`config.mk`:
```
export PLATFORM = ihp-sg13g2
export DESIGN_NAME = ms_uart_tx_feeder_flat
export DESIGN_NICKNAME = d
export VERILOG_FILES = /design/src/rtl/ms_uart_pkg.sv /design/src/rtl/ms_uart_tx_feeder_if.sv /design/src/rtl/ms_uart_sync_fifo.sv /design/src/rtl/ms_uart_tx_feeder.sv /design/src/flat_wrapper.sv
export SDC_FILE = /design/constraint.sdc
export NUM_CORES = 1
export LEC_CHECK = 0
export CORE_ASPECT_RATIO = 1.2
export CORE_MARGIN = 20
export CORE_UTILIZATION = 50
export DETAILED_ROUTE_END_ITERATION = 12
export DONT_BUFFER_PORTS = 1
export HOLD_SLACK_MARGIN = 0.02
export PLACE_DENSITY = 0.68
export SETUP_SLACK_MARGIN = 0.15
export SLEW_MARGIN = 25
export SYNTH_ARGS = -nofsm -noshare
export SYNTH_HDL_FRONTEND = slang
export SYNTH_HIERARCHICAL = 1
export SYNTH_SLANG_ARGS = --single-unit
```
`constraint.sdc`:
```
create_clock -name CLK -period 5.7 [get_ports CLK]
set_input_delay 0.285 -clock CLK [delete_from_list [all_inputs] [get_ports CLK]]
set_output_delay 0.285 -clock CLK [all_outputs]
set_load 0.05 [all_outputs]
```
`src/rtl/ms_uart_pkg.sv`:
```
// Shared definitions for the UART transmit feeder: launcher state encoding
// and default sizing.
package ms_uart_pkg;

    typedef enum logic [1:0] {
        S_IDLE = 2'd0,
        S_ARM  = 2'd1,
        S_SEND = 2'd2
    } state_e;

    localparam int DEF_DEPTH       = 16;
    localparam int DEF_AW          = 4;
    localparam int DEF_ARM_TIMEOUT = 65535;

endpackage

```
`src/rtl/ms_uart_tx_feeder_if.sv`:
```
// Transmitter-side handshake between the feeder (master) and the UART
// transmitter (slave).
interface ms_uart_tx_feeder_if;
    logic       TX_START;
    logic [7:0] TX_DIN;
    logic       TX_BUSY;
    logic       TX_DONE;

    modport master (output TX_START, output TX_DIN, input TX_BUSY, input TX_DONE);
    modport slave  (input TX_START, input TX_DIN, output TX_BUSY, output TX_DONE);
endinterface

```
`src/rtl/ms_uart_sync_fifo.sv`:
```
// DEPTH x 8 byte FIFO with wrap-bit pointers, registered flags/level, flush,
// and a registered read port that only advances on a pop.
module ms_uart_sync_fifo
    import ms_uart_pkg::*;
#(
    parameter int DEPTH = DEF_DEPTH,
    parameter int AW    = DEF_AW
) (
    input  logic          CLK,
    input  logic          RESETN,
    input  logic          FLUSH,
    input  logic          WR_EN,
    input  logic [7:0]    WR_DATA,
    input  logic          RD_EN,
    output logic [7:0]    RD_DATA,
    output logic          FULL,
    output logic          EMPTY,
    output logic          EMPTY_NEXT,
    output logic [AW:0]   LEVEL,
    output logic          DROP
);

    logic [7:0]  mem [DEPTH];
    logic [AW:0] wr_ptr_reg, rd_ptr_reg;
    logic [AW:0] wr_ptr_next, rd_ptr_next;
    logic [AW:0] level_reg, level_next;
    logic        full_reg, full_next;
    logic        empty_reg, empty_next;
    logic [7:0]  rd_data_reg;
    logic        push, pop;

    // A push into a full FIFO is legal when the head leaves in the same cycle.
    assign pop  = RD_EN && !empty_reg && !FLUSH;
    assign push = WR_EN && !FLUSH && (!full_reg || pop);
    assign DROP = WR_EN && !FLUSH && full_reg && !pop;

    always_comb begin
        wr_ptr_next = wr_ptr_reg + (AW+1)'(push);
        rd_ptr_next = FLUSH ? wr_ptr_reg : rd_ptr_reg + (AW+1)'(pop);
        level_next  = wr_ptr_next - rd_ptr_next;
        empty_next  = (wr_ptr_next == rd_ptr_next);
        full_next   = (wr_ptr_next[AW-1:0] == rd_ptr_next[AW-1:0]) &&
                      (wr_ptr_next[AW] != rd_ptr_next[AW]);
    end

    always_ff @(posedge CLK or negedge RESETN) begin
        if (!RESETN) begin
            wr_ptr_reg  <= '0;
            rd_ptr_reg  <= '0;
            level_reg   <= '0;
            full_reg    <= 1'b0;
            empty_reg   <= 1'b1;
            rd_data_reg <= 8'h00;
        end else begin
            wr_ptr_reg <= wr_ptr_next;
            rd_ptr_reg <= rd_ptr_next;
            level_reg  <= level_next;
            full_reg   <= full_next;
            empty_reg  <= empty_next;
            if (pop)
                rd_data_reg <= mem[rd_ptr_reg[AW-1:0]];
        end
    end

    always_ff @(posedge CLK) begin
        if (push)
            mem[wr_ptr_reg[AW-1:0]] <= WR_DATA;
    end

    assign RD_DATA    = rd_data_reg;
    assign FULL       = full_reg;
    assign EMPTY      = empty_reg;
    assign EMPTY_NEXT = empty_next;
    assign LEVEL      = level_reg;

endmodule

```
`src/rtl/ms_uart_tx_feeder.sv`:
```
// Byte buffer and launch sequencer in front of the UART transmitter: pops one
// byte per frame, raises START, and follows BUSY/DONE until the frame ends.
module ms_uart_tx_feeder
    import ms_uart_pkg::*;
#(
    parameter int DEPTH       = DEF_DEPTH,
    parameter int AW          = DEF_AW,
    parameter int SYNC_STAGES = 2,
    parameter int ARM_TIMEOUT = DEF_ARM_TIMEOUT
) (
    input  logic                 CLK,
    input  logic                 RESETN,
    input  logic                 EN,
    input  logic                 FLUSH,
    input  logic                 WR_EN,
    input  logic [7:0]           WR_DATA,
    input  logic                 OVF_CLR,
    output logic                 FULL,
    output logic                 EMPTY,
    output logic [AW:0]          LEVEL,
    output logic                 OVERFLOW,
    output logic                 ARM_ERR,
    output logic                 IDLE,
    ms_uart_tx_feeder_if.master  tx
);

    localparam int TW = $clog2(ARM_TIMEOUT + 1);

    state_e      state_reg, state_next;
    logic [TW-1:0] timer_reg, timer_next;
    logic        start_reg, start_next;
    logic        overflow_reg, overflow_next;
    logic        arm_err_reg, arm_err_next;
    logic        idle_reg;
    logic        arm_err_set;
    logic        pop;
    logic        busy_s, done_s;
    logic        fifo_empty, fifo_empty_next, fifo_drop;

    ms_uart_sync_fifo #(
        .DEPTH (DEPTH),
        .AW    (AW)
    ) u_fifo (
        .CLK        (CLK),
        .RESETN     (RESETN),
        .FLUSH      (FLUSH),
        .WR_EN      (WR_EN),
        .WR_DATA    (WR_DATA),
        .RD_EN      (pop),
        .RD_DATA    (tx.TX_DIN),
        .FULL       (FULL),
        .EMPTY      (fifo_empty),
        .EMPTY_NEXT (fifo_empty_next),
        .LEVEL      (LEVEL),
        .DROP       (fifo_drop)
    );

    generate
        if (SYNC_STAGES == 0) begin : g_nosync
            assign busy_s = tx.TX_BUSY;
            assign done_s = tx.TX_DONE;
        end else begin : g_sync
            logic [SYNC_STAGES-1:0] busy_sync_reg, done_sync_reg;
            always_ff @(posedge CLK or negedge RESETN) begin
                if (!RESETN) begin
                    busy_sync_reg <= '0;
                    done_sync_reg <= '0;
                end else begin
                    busy_sync_reg[0] <= tx.TX_BUSY;
                    done_sync_reg[0] <= tx.TX_DONE;
                    for (int i = 1; i < SYNC_STAGES; i++) begin
                        busy_sync_reg[i] <= busy_sync_reg[i-1];
                        done_sync_reg[i] <= done_sync_reg[i-1];
                    end
                end
            end
            assign busy_s = busy_sync_reg[SYNC_STAGES-1];
            assign done_s = done_sync_reg[SYNC_STAGES-1];
        end
    endgenerate

    always_comb begin
        state_next  = state_reg;
        timer_next  = timer_reg;
        start_next  = start_reg;
        pop         = 1'b0;
        arm_err_set = 1'b0;
        case (state_reg)
            S_IDLE: begin
                // A flush in progress empties the FIFO, so no byte may leave with it.
                if (EN && !fifo_empty && !busy_s && done_s && !FLUSH) begin
                    pop        = 1'b1;
                    start_next = 1'b1;
                    timer_next = '0;
                    state_next = S_ARM;
                end
            end
            S_ARM: begin
                timer_next = timer_reg + 1'b1;
                if (busy_s) begin
                    start_next = 1'b0;
                    state_next = S_SEND;
                end else if (timer_reg == TW'(ARM_TIMEOUT - 1)) begin
                    start_next  = 1'b0;
                    arm_err_set = 1'b1;
                    state_next  = S_IDLE;
                end
            end
            S_SEND: begin
                if (!busy_s && done_s)
                    state_next = S_IDLE;
            end
            default: begin
                start_next = 1'b0;
                state_next = S_IDLE;
            end
        endcase
    end

    // Clear has priority over a set arriving in the same cycle.
    assign overflow_next = OVF_CLR ? 1'b0 : (overflow_reg | fifo_drop);
    assign arm_err_next  = OVF_CLR ? 1'b0 : (arm_err_reg | arm_err_set);

    always_ff @(posedge CLK or negedge RESETN) begin
        if (!RESETN) begin
            state_reg    <= S_IDLE;
            timer_reg    <= '0;
            start_reg    <= 1'b0;
            overflow_reg <= 1'b0;
            arm_err_reg  <= 1'b0;
            idle_reg     <= 1'b1;
        end else begin
            state_reg    <= state_next;
            timer_reg    <= timer_next;
            start_reg    <= start_next;
            overflow_reg <= overflow_next;
            arm_err_reg  <= arm_err_next;
            idle_reg     <= fifo_empty_next && (state_next == S_IDLE);
        end
    end

    assign tx.TX_START = start_reg;
    assign EMPTY       = fifo_empty;
    assign OVERFLOW    = overflow_reg;
    assign ARM_ERR     = arm_err_reg;
    assign IDLE        = idle_reg;

endmodule

```
`src/flat_wrapper.sv`:
```
// flat-port wrapper written by rule: the top's interface ports become plain ports
module ms_uart_tx_feeder_flat import ms_uart_pkg::*;
#(
    parameter int DEPTH       = DEF_DEPTH,
    parameter int AW          = DEF_AW,
    parameter int SYNC_STAGES = 2,
    parameter int ARM_TIMEOUT = DEF_ARM_TIMEOUT
)
  (CLK, RESETN, EN, FLUSH, WR_EN, WR_DATA, OVF_CLR, FULL, EMPTY, LEVEL, OVERFLOW, ARM_ERR, IDLE, tx_TX_START, tx_TX_DIN, tx_TX_BUSY, tx_TX_DONE);
  ms_uart_tx_feeder_if tx_i ();
  input  logic CLK;
  input  logic RESETN;
  input  logic EN;
  input  logic FLUSH;
  input  logic WR_EN;
  input  logic [7:0] WR_DATA;
  input  logic OVF_CLR;
  output logic FULL;
  output logic EMPTY;
  output logic [AW:0] LEVEL;
  output logic OVERFLOW;
  output logic ARM_ERR;
  output logic IDLE;
  output wire logic [$bits(tx_i.TX_START)-1:0] tx_TX_START;
  output wire logic [$bits(tx_i.TX_DIN)-1:0] tx_TX_DIN;
  input wire logic [$bits(tx_i.TX_BUSY)-1:0] tx_TX_BUSY;
  input wire logic [$bits(tx_i.TX_DONE)-1:0] tx_TX_DONE;
  assign tx_TX_START = tx_i.TX_START;
  assign tx_TX_DIN = tx_i.TX_DIN;
  assign tx_i.TX_BUSY = tx_TX_BUSY;
  assign tx_i.TX_DONE = tx_TX_DONE;
  ms_uart_tx_feeder #(.DEPTH(DEPTH), .AW(AW), .SYNC_STAGES(SYNC_STAGES), .ARM_TIMEOUT(ARM_TIMEOUT)) u_core (.CLK(CLK), .RESETN(RESETN), .EN(EN), .FLUSH(FLUSH), .WR_EN(WR_EN), .WR_DATA(WR_DATA), .OVF_CLR(OVF_CLR), .FULL(FULL), .EMPTY(EMPTY), .LEVEL(LEVEL), .OVERFLOW(OVERFLOW), .ARM_ERR(ARM_ERR), .IDLE(IDLE), .tx(tx_i));
endmodule
```
# Yosys cells after proc, flatten, opt, wreduce, memory -nomap -nowiden
# Memory sizes are Yosys's and may differ from the RTL's. A register that Yosys moved wholly into a read port is not among the register bits.
# Cells that the tools add are included.
# totals
register_bits	43
latchBits	0
ramBits	128
rom_bits	0
in_bits	16
out_inout_bits	19
elab_cells	75
mem_count	1
# memory_table
memory	depth	word_bits	rd	rd_ports_with_merged_regs	write_ports	line_no	rtl
u_core.u_fifo.mem	16	8	1	1	1	ms_uart_sync_fifo.sv:23	logic [7:0] mem [DEPTH];
# op_classes
n_addsub	4
n_mul	0
div	0
order_cmp	0
n_eq_ne	8
shifts	0
n_mux	21
n_bitwise	3
reduce_logical	25
# ops
cell	n
$pmux 16 s2	1
$add 16x1->16 const B	1
$eq 16x16->1 const B	1
$mux 16	1
$logic_and 1x1->1	13
$mux 1	12
$add 5x1->5	2
$mux 2	4
$logic_not 1->1	6
$pmux 2 s3	1
$eq 5x5->1	1
$mux 5	1
$sub 5x5->5	1
$eq 4x4->1	1
$logic_not 2->1	2
$ne 3x1->1 const B	1
$pmux 1 s3	1
$reduce_and 3->1	1
$eq 2x1->1 const B	1
$eq 2x2->1 const B	1
$ne 2x1->1 const B	1
$or 1x1->1	2
$reduce_and 2->1	1
$reduce_bool 2->1	1
other kinds (3)	3

# Longest topological paths before layout
# Gate-level depths: netlist of run 1.
# logic_depth
ltp_word	14
mapped_depth	17
mapped_depth_nobuf	13

# By module
# The synthesis of run 1 kept the hierarchy.
# modules_own_cells
module	instances	cells_each	area_each_um2	seq_area_each_um2
ms_uart_sync_fifo	1	523	13435.6	7495.3
ms_uart_tx_feeder	1	134	2295.2	1273.7

# Worst setup path after synthesis of run 1
# OpenSTA, ideal clock, no wires.
# synth_timing
path_kind	register to register
start	register u_core.u_fifo.empty_reg (netlist: u_core/u_fifo/EMPTY)
end	register u_core.idle_reg (netlist: u_core/IDLE)
setup_ps	122
t_arrival_ps	2086
required_ps	5578
path_slack_ps	3491
stages_incl_launch_ff	16
n_path_buf	2
period_less_slack_ps	2209
cell_sequence	dfrbpq_1 -> buf_8 -> inv_1 -> nor2_1 -> nand4_1 -> buf_2 -> inv_1 -> nand2_2 -> a21o_2 -> nor3_2 -> xnor2_1 -> xnor2_1 -> or4_2 -> nor2_1 -> and4_1 -> o21ai_1
# synth_between
elab_chain_cells	14
elab_cells_between_ends	19
cone_classes	add/sub (2); eq/ne (1); mux (5); reduce/logical (11)
# synth_lines
item	line_no	rtl
start: declaration	ms_uart_sync_fifo.sv:28	logic empty_reg, empty_next;
start signal: assignment	ms_uart_sync_fifo.sv:59	empty_reg <= empty_next;
$logic_not 1->1 (*)	ms_uart_tx_feeder.sv:91	if (EN && !fifo_empty && !busy_s && done_s && !FLUSH) begin
$logic_and 1x1->1 (*) (4 in series)	ms_uart_tx_feeder.sv:91	
$mux 1 (*)	ms_uart_tx_feeder.sv:91	
$mux 1 (*)	ms_uart_tx_feeder.sv:88	case (state_reg)
named net u_core.pop	ms_uart_tx_feeder.sv:36	logic pop;
$logic_and 1x1->1 (*) (2 in series)	ms_uart_sync_fifo.sv:33	assign pop = RD_EN && !empty_reg && !FLUSH;
$logic_or 1x1->1	ms_uart_sync_fifo.sv:34	assign push = WR_EN && !FLUSH && (!full_reg || pop);
$logic_and 1x1->1	ms_uart_sync_fifo.sv:34	
$add 5x1->5	ms_uart_sync_fifo.sv:38	wr_ptr_next = wr_ptr_reg + (AW+1)'(push);
$eq 5x5->1 (*)	ms_uart_sync_fifo.sv:41	empty_next = (wr_ptr_next == rd_ptr_next);
named net u_core.fifo_empty_next	ms_uart_tx_feeder.sv:38	logic fifo_empty, fifo_empty_next, fifo_drop;
$logic_and 1x1->1 (*)	ms_uart_tx_feeder.sv:138	idle_reg <= fifo_empty_next && (state_next == S_IDLE);
end signal: assignment	ms_uart_tx_feeder.sv:138	
end: declaration	ms_uart_tx_feeder.sv:34	logic idle_reg;
# Mark *: on every way through the listed nets, which the timed path passes. The rest lies on a longest branch.
# A chain may end at the register's enable or synchronous reset.

# Worst setup path after layout of run 1
# layout_timing
start	register u_core.u_fifo.empty_reg (netlist: u_core/u_fifo/EMPTY)
end	memory u_core.u_fifo.mem[4][4]
# layout_between
elab_chain_cells	13
# layout_lines
item	line_no	rtl
$logic_not 1->1	ms_uart_tx_feeder.sv:91	
$logic_and 1x1->1 (4 in series)	ms_uart_tx_feeder.sv:91	
$mux 1	ms_uart_tx_feeder.sv:91	
$mux 1	ms_uart_tx_feeder.sv:88	
named net u_core.pop	ms_uart_tx_feeder.sv:36	
$logic_and 1x1->1 (2 in series)	ms_uart_sync_fifo.sv:33	
$logic_or 1x1->1	ms_uart_sync_fifo.sv:34	
$logic_and 1x1->1	ms_uart_sync_fifo.sv:34	
$mux 1	ms_uart_sync_fifo.sv:66	if (push)
$mux 1 (not written as such)	ms_uart_sync_fifo.sv:67	mem[wr_ptr_reg[AW-1:0]] <= WR_DATA;
end: declaration	ms_uart_sync_fifo.sv:23	
# The timed path passes the listed nets, and every way through them passes these cells.

==> impl_metrics.yaml, run 1 <==
outcome:
  status: "finished with violations"
  violations: "max-fanout violations"
detailed_routing:
  vias: 5328
  metal2_length_mm: 14.55
  wl_mm: 26.83
  drc: 0
  wire_per_inst_um: 32.88
  dr_wl_metal4_um: 620
  avgViaCountPerCell: 6.529
  dr.pass1.iters: 4
  ant_nets: 0
  drt-initial-drc-count: 257
  wl_metal3_mm: 11.66
cts:
  numClockSinks: 179
  clockBufferDepth: 3
  cts_max_level: 5
  cts_tree: "done"
  cts_root_buffer: "buf_8"
  post_cts_resized: 0
  numCtsBuffers: 49
  clk_pin_slew_ps: 30
  clock_latency_ps: 370
floorplan:
  taps: 0
  core_um2: 30570
  start_util_pct: 51.45
  die_w_um: 201.9
  rows: 50
  io_pins: 35
  die_h_um: 234.3
  die_area_um2: 47310
synth:
  synthFlopType: "dfrbpq_1"
  syn_area_um2: 15730
  yosysTopAreaCell: "dfrbpq_1"
  synthMostInstantiatedCell: "dfrbpq_1"
  synthTopCellsByCount: "dfrbpq_1, mux2_1, mux4_1"
  ys_seq_area_share_pct: 55.74
  syn_inst: 657
  yosys.area.top_type_share_pct: 55.74
  synth_area_per_cell_um2: 23.94
  synth_warnings: 5
  yosys_register_bits: 179
  synth_area_leaders: "dfrbpq_1, mux2_1, mux4_1"
  synth_cell_types: 41
global_routing:
  track_usage_pct: 7.688
  grt_pass1_wl_mm: 41.50
  antenna_found_initial: 0
  grt_pass1_vias: 5574
  gr-total-overflow: 0
  grt_max_degree: 52
worst_setup_path:
  critPathCaptureType: "flip-flop"
  worstPathRequired_ps: 5940
  crit_arrival_ps: 2960
  worstSetupPathType: "reg -> reg"
  cp_max_fo: 8
  reg2reg_slack_ps: 2980
  startpoint_type: "flip-flop"
placement:
  dp_slack_ps: 2952
  place_hpwl_mm: 18.22
  place_area_um2: 16220
  portBuffers: 0
  dp.cells: 746
  finalWeightedCongestion: 0.5091
sta:
  finalCritPeriodShare_pct: 47.65
  slew_viol_final: 0
  finalCriticalPeriod_ps: 2716
  slew_headroom_pct: 56.02
  rsz0062_at_grt: "no"
  finClkSkew_ps: 7.013
  hold_violations: 0
  setup_viol: 0
  finalHoldWorstSlack_ps: 18.04
  timing.fmax_mhz: 368.2
  setup_slack_ps: 2984
  fanout_violations: 1
  fin_setup_tns_ps: 0
  worst_pin_slew_ps: 1103
final_layout:
  n_fill_cell: 1490
  largest_register_ff_count: 128
  n_antenna_cell: 0
  stdcell_area_um2: 17930
  layout-drive-gt1-share_pct: 8.211
  multi_input_area_um2: 6278
  seq_area_um2: 8769
  final_cell_count_no_fill: 816
  syn2layout_area_growth_pct: 13.97
  nets: 821
  fin_util_pct: 58.64
power:
  power.density_nw_per_um2: 262.3
  swShare_pct: 21.19
  combinationalPowerShare_pct: 19.6
  pwr-share-clk_pct: 26.4
  power.switching_mw: 0.9962
  p_int_mw: 3.705
  power_frac_seq_pct: 54.0
  total_power_mw: 4.702
  p_leak_nw: 914.8
  peakVddDrop_mv: 1.447
flow_run:
  max-cap-violations: 0
min_path:
  min_path_type: "in -> async"
-- power by group through the flow --
stage	clock, mW	combinational (mW)	sequential, mW
floorplan	0	0.823	2.47
global placement	0	0.893	2.54
detailed placement	0	0.909	2.56
CTS	1.25	0.918	2.54
global route	1.31	0.988	2.58
finish	1.24	0.920	2.54
-- timing repair --
item | CTS | global route
hold buffers | 4 | 4
hold endpoints to repair | 7 | 10
setup buffers | 0 | 0
-- worst max-delay path, cell delays in order, from the launching register on --
cell and delay, ps:
dfrbpq_1 240, inv_1 210, nor2_1 120, nand4_1 230, inv_1 170, nand2_2 80, nand2_1 70, and2_1 140
nand2_1 130, nor3_1 860, mux2_1 330
-- path summary, 6_finish.rpt --
| check | startpoint | endpoint | cells after the start |
|---|---|---|---|
| setup / recovery | u_core/u_fifo/EMPTY$_DFF_PN1_ | u_core/u_fifo/mem[4][4]$_DFFE_PP_ | 10 |
| hold / removal | RESETN | u_core/u_fifo/LEVEL[2]$_DFF_PN0_ | 0 |
| setup reg to reg | u_core/u_fifo/EMPTY$_DFF_PN1_ | u_core/u_fifo/mem[4][4]$_DFFE_PP_ | 10 |
| hold reg to reg | u_core/g_sync.busy_sync_reg[0]$_DFF_PN0_ | u_core/g_sync.busy_sync_reg[1]$_DFF_PN0_ | 0 |
| max in group asynchronous | RESETN | u_core/u_fifo/rd_ptr_reg[2]$_DFF_PN0_ | 1 |
| min in group CLK | FLUSH | u_core/u_fifo/LEVEL[2]$_DFF_PN0_ | 2 |
-- routing by layer --
layer	track usage (%)	share of wire, %
Metal2	19.70	54
Metal3	11.89	43
Metal4	0.09414	2.3
Metal5	0	0
-- layout by cell type (no fill, tap or decap), drive strengths merged, types with 10 or more instances in the layout --
cell    count
dfrbpq    179
mux2      139
tiehi     128
buf        68
mux4       40
nand2      33
inv        32
o21ai      27
nand3      23
nor2       23
xnor2      17
nor3       15
a21oi      13
and2       12
nand4      10
-- cell families (layout without fill, tap and decap cells) --
group | after synthesis | count (layout) | share of synthesized area [%]
xor+xnor | 20 | 20 | 1.845
buf+inv | 76 | 108 | 4.302
flops | 179 | 179 | 55.74
simple gates | 153 | 153 | 9.250
mux | 179 | 179 | 25.72
compound gates | 49 | 49 | 3.091
other cells | 1 | 128 | 0.04614
-- area by class of cell --
cell class | instances | share of cell area (%)
Sequential cell | 179 | 48.91
Multi-Input combinational cell | 401 | 35.02
Clock buffer | 49 | 8.390
Tie cell | 128 | 5.182
Timing Repair Buffer | 27 | 1.498
Inverter | 19 | 0.6072
Clock inverter | 13 | 0.3947
Note: power is estimated with default switching activity, not from simulation.
==> run 2: changes to the inputs <==
clock period = 2.7 ns   (was 5.7 ns; I/O delays follow)
==> run 2 against run 1 <==
Effect of this change:
- the run still ends with max-fanout violations unresolved
- register-to-register slack lost 2600 ps
- sequential power is 110% higher
- count of clock-buffer cells in the layout stayed put
- sequential share of layout area is 1.2 points lower
- die area is the same
- critical endpoint is now u_core/IDLE$_DFF_PN1_
==> impl_metrics.yaml, run 2 (synthesis gave the netlist of run 1 again) <==
outcome:
  status: "finished with violations"
  violations: "max-fanout violations"
worst_setup_path:
  worstSetupPathType: "in -> reg"
  cp_max_fo: 6
  startpoint_type: "input pin"
  critPathCaptureType: "flip-flop"
  worstPathRequired_ps: 2950
  crit_arrival_ps: 2590
global_routing:
  gr-total-overflow: 0
  antenna_found_initial: 0
  track_usage_pct: 7.778
  grt_max_degree: 52
  grt_pass1_wl_mm: 41.39
  grt_pass1_vias: 5583
sta:
  fin_setup_tns_ps: 0
  fanout_violations: 1
  timing.fmax_mhz: 427.7
  setup_viol: 0
  rsz0062_at_grt: "no"
  worst_pin_slew_ps: 462.9
  hold_violations: 0
  finClkSkew_ps: 3.661
  slew_headroom_pct: 81.54
  slew_viol_final: 0
  finalCritPeriodShare_pct: 86.60
  finalCriticalPeriod_ps: 2338
flow_run:
  max-cap-violations: 0
power:
  p_leak_nw: 889.5
  power.density_nw_per_um2: 541.5
  peakVddDrop_mv: 7.117
floorplan:
  die_area_um2: 47310
  io_pins: 35
  taps: 0
  rows: 50
  die_w_um: 201.9
  core_um2: 30570
  die_h_um: 234.3
  start_util_pct: 51.45
cts:
  clock_latency_ps: 370
  clockBufferDepth: 3
  clk_pin_slew_ps: 30
  cts_root_buffer: "buf_8"
  numClockSinks: 179
  cts_max_level: 5
  cts_tree: "done"
  numCtsBuffers: 49
final_layout:
  layout-drive-gt1-share_pct: 8.381
  final_cell_count_no_fill: 871
  syn2layout_area_growth_pct: 16.92
  layout_commonest_cell: "dfrbpq_1"
  n_fill_cell: 1469
  final_cell_mix: "dfrbpq_1, mux2_1, tiehi"
  largest_register_ff_count: 128
  nets: 876
  n_antenna_cell: 0
detailed_routing:
  ant_nets: 0
  dr.pass1.iters: 4
  wl_mm: 27.97
  wire_per_inst_um: 32.11
  drt-initial-drc-count: 251
  avgViaCountPerCell: 6.332
  drc: 0
  vias: 5515
placement:
  place_hpwl_mm: 18.49
  dp.cells: 765
  finalWeightedCongestion: 0.5004
  portBuffers: 0
min_path:
  min_path_type: "in -> reg"
[run 2: cell types whose count changed in the layout (fill, tap and decap cells not counted), sizes merged]
cell         previous run  this run
buf                    68       117
dlygate4sd3             8        14
[run 2: final timing paths]
| kind | from | end | slack (ps) | cells past startpoint |
|---|---|---|---|---|
| worst max-delay path | FLUSH | u_core/IDLE$_DFF_PN1_ | 360 | 14 |
| worst min-delay path | FLUSH | u_core/u_fifo/LEVEL[1]$_DFF_PN0_ | 40 | 3 |
| worst max register to register | u_core/u_fifo/EMPTY$_DFF_PN1_ | u_core/IDLE$_DFF_PN1_ | 400 | 13 |
| worst min register to register | u_core/g_sync.busy_sync_reg[0]$_DFF_PN0_ | u_core/g_sync.busy_sync_reg[1]$_DFF_PN0_ | 200 | 0 |
| max in group asynchronous | RESETN | u_core/timer_reg[13]$_DFFE_PN0P_ | 1430 | 5 |
| min in group asynchronous | RESETN | u_core/u_fifo/RD_DATA[3]$_DFFE_PN0P_ | 530 | 2 |
[run 2: timing repair]
item                       in CTS  in global routing
hold endpoints to repair      198                  0
gates resized for setup         0                  1
setup buffers                   0                  4
setup endpoints to repair       0                  4
hold buffers                   14                  0
[run 2: critical path, cell delays in order]
cell	delay, ps
dlygate4sd3_1	390
buf_1	150
nor2_1	120
nand4_1	240
inv_1	170
nand4_1	260
xnor2_1	240
xnor2_1	140
nand2_1	80
xor2_1	130
or4_2	280
nor2_1	70
and4_1	140
o21ai_1	40
[run 2: area by class of cell]
| cell class | instances | area, µm² | area share, % |
|---|---|---|---|
| tie | 128 | 929.0 | 5.051 |
| inverter | 19 | 108.9 | 0.5919 |
| clock buffer | 49 | 1504 | 8.178 |
| sequential | 179 | 8769 | 47.68 |
| timing repair buffer | 82 | 733.0 | 3.985 |
| clock inverter | 13 | 70.76 | 0.3847 |
| multi-input combinational | 401 | 6278 | 34.13 |
[run 2: report_power, final]
group	switching, mW	internal (mW)
sequential	0.507	4.86
combinational	0.762	1.21
clock	0.849	1.77
[run 2: stage by stage]
stage	hold slack, ps	power (mW)	worst slack, ps	util (%)	area, µm²
after global placement	167.6	7.236	499.8	53.54	16370
after floorplan	167.2	6.941	491.2	-	16650
final	37.08	9.960	361.9	60.16	18390
after global routing	29.88	10.35	158.4	60.16	18390
after detailed placement	167.7	7.311	373.2	53.54	16370
after CTS	26.31	9.978	289.8	59.44	18170
[run 2: metal layers]
layer   GRT usage [%]  routed length [µm]  vias up
Metal1              -                   -     2843
Metal2          20.28               14900     2550
Metal3          11.76               12070      122
Metal4         0.1036                 995        0
Metal5              0                   0        -
==> run 3: changes to the inputs <==
CTS_BUF_LIST = sg13g2_buf_16   (was not set)
==> run 3 against run 2 <==
Effect of this change:
- count of clock-buffer cells in the layout did not move
- final cell count fell by 0.34%
- non-clock buffer count fell by 3
- via count fell by 0.85%
- maximum frequency rose by 0.99%
- the flow still finishes with violations (max-fanout violations)
- worst setup slack improved by 23 ps
- core utilization rose by 2.2 points
- power rose by 10%
- critical path depth fell by 1
- cell area rose by 3.7%
- combinational power barely moved
- hold slack got worse by 1.1 ps
==> impl_metrics.yaml, run 3 (synthesis gave the netlist of run 1 again) <==
final_layout:
  largest_register_ff_count: 128
  n_fill_cell: 1401
  fin_util_pct: 62.41
  layout_commonest_cell: "dfrbpq_1"
  final_cell_mix: "dfrbpq_1, mux2_1, tiehi"
  stdcell_area_um2: 19080
  syn2layout_area_growth_pct: 21.29
  nets: 873
  layout-drive-gt1-share_pct: 8.410
  n_antenna_cell: 0
  final_cell_count_no_fill: 868
sta:
  setup_viol: 0
  setup_slack_ps: 384.9
  hold_violations: 0
  finalCriticalPeriod_ps: 2315
  finalCritPeriodShare_pct: 85.75
  finClkSkew_ps: 7.180
  fin_setup_tns_ps: 0
  timing.fmax_mhz: 431.9
  slew_headroom_pct: 81.82
  worst_pin_slew_ps: 456.0
  rsz0062_at_grt: "no"
  fanout_violations: 1
  slew_viol_final: 0
  finalHoldWorstSlack_ps: 36.01
flow_run:
  max-cap-violations: 0
cts:
  cts_tree: "done"
  clk_pin_slew_ps: 20
  clockBufferDepth: 3
  cts_max_level: 5
  cts_root_buffer: "buf_16"
  clock_latency_ps: 290
  numCtsBuffers: 49
  numClockSinks: 179
floorplan:
  die_h_um: 234.3
  die_w_um: 201.9
  start_util_pct: 51.45
  core_um2: 30570
  die_area_um2: 47310
  rows: 50
  io_pins: 35
  taps: 0
worst_setup_path:
  worstSetupPathType: "reg -> reg"
  startpoint_type: "flip-flop"
  worstPathRequired_ps: 2870
  critPathCaptureType: "flip-flop"
  crit_arrival_ps: 2480
  reg2reg_slack_ps: 380
  cp_max_fo: 6
detailed_routing:
  dr.pass1.iters: 4
  avgViaCountPerCell: 6.300
  vias: 5468
  drt-initial-drc-count: 226
  drc: 0
  top_layer: "Metal4"
  wire_per_inst_um: 32.44
  dr_wl_metal4_um: 889
  ant_nets: 0
  wl_metal3_mm: 12.06
  wl_mm: 28.16
  metal2_length_mm: 15.21
power:
  power_frac_seq_pct: 48.9
  power.density_nw_per_um2: 575.5
  p_int_mw: 8.715
  p_leak_nw: 871.0
  combinationalPowerShare_pct: 18.0
  pwr-share-clk_pct: 33.1
  total_power_mw: 10.98
  power.switching_mw: 2.266
  swShare_pct: 20.63
  peakVddDrop_mv: 13.05
outcome:
  status: "finished with violations"
  violations: "max-fanout violations"
min_path:
  min_path_type: "in -> reg"
placement:
  place_hpwl_mm: 18.49
  dp_slack_ps: 373.2
  portBuffers: 0
  finalWeightedCongestion: 0.5004
  place_area_um2: 16370
  dp.cells: 765
global_routing:
  grt_max_degree: 52
  track_usage_pct: 7.807
  grt_pass1_vias: 5616
  grt_pass1_wl_mm: 41.66
  gr-total-overflow: 0
  antenna_found_initial: 0
[run 3: changes by cell type in the layout (fill, tap and decap cells not counted), sizes merged]
cell / delta
dlygate4sd3: -1
buf: -2
[run 3: final timing paths]
path	cells past startpoint	to	start
max in group asynchronous	4	u_core/u_fifo/wr_ptr_reg[2]$_DFF_PN0_	RESETN
max reg2reg	13	u_core/IDLE$_DFF_PN1_	u_core/u_fifo/EMPTY$_DFF_PN1_
min in group asynchronous	2	u_core/u_fifo/RD_DATA[4]$_DFFE_PN0P_	RESETN
min	3	u_core/u_fifo/LEVEL[1]$_DFF_PN0_	FLUSH
max	13	u_core/IDLE$_DFF_PN1_	u_core/u_fifo/EMPTY$_DFF_PN1_
min reg2reg	0	u_core/g_sync.done_sync_reg[1]$_DFF_PN0_	u_core/g_sync.done_sync_reg[0]$_DFF_PN0_
[run 3: routing by layer]
metal / global-route usage, % / vias to the layer above
Metal5: 0 / -
Metal4: 0.3013 / 0
Metal3: 12.02 / 128
Metal2: 19.88 / 2504
Metal1: - / 2836
[run 3: power by group through the flow]
stage	logic (mW)	registers, mW	clock network [mW]
floorplan	1.74	5.20	0
global placement	1.87	5.36	0
detailed placement	1.91	5.41	0
CTS	1.96	5.39	3.66
global route	2.13	5.46	3.78
finish	1.97	5.37	3.64
[run 3: worst max-delay path, cell delays in order (launching register included)]
cell      delay [ps]
dfrbpq_1         230
inv_1             60
nor2_1            90
nand4_1          240
inv_1            180
nand4_1          260
xnor2_1          240
xnor2_1          140
nand2_1           80
xor2_1           130
or4_2            280
nor2_1            70
and4_1           140
o21ai_1           50
[run 3: cell type report]
class                   count  area, µm²  area share, %
clock buffers              49       2223          11.65
tie cells                 128      929.0          4.869
multi-input cells         401       6278          32.90
clock inverters            13      70.76         0.3709
inverters                  19      108.9         0.5706
repair buffers             79      702.2          3.680
flip-flops and latches    179       8769          45.96
[run 3: timing repair]
| item | CTS | global route |
|---|---|---|
| hold endpoints to repair | 188 | 0 |
| hold buffers | 13 | 0 |
| setup buffers | 0 | 4 |
| setup endpoints to repair | 0 | 2 |
| gates resized for setup | 0 | 1 |
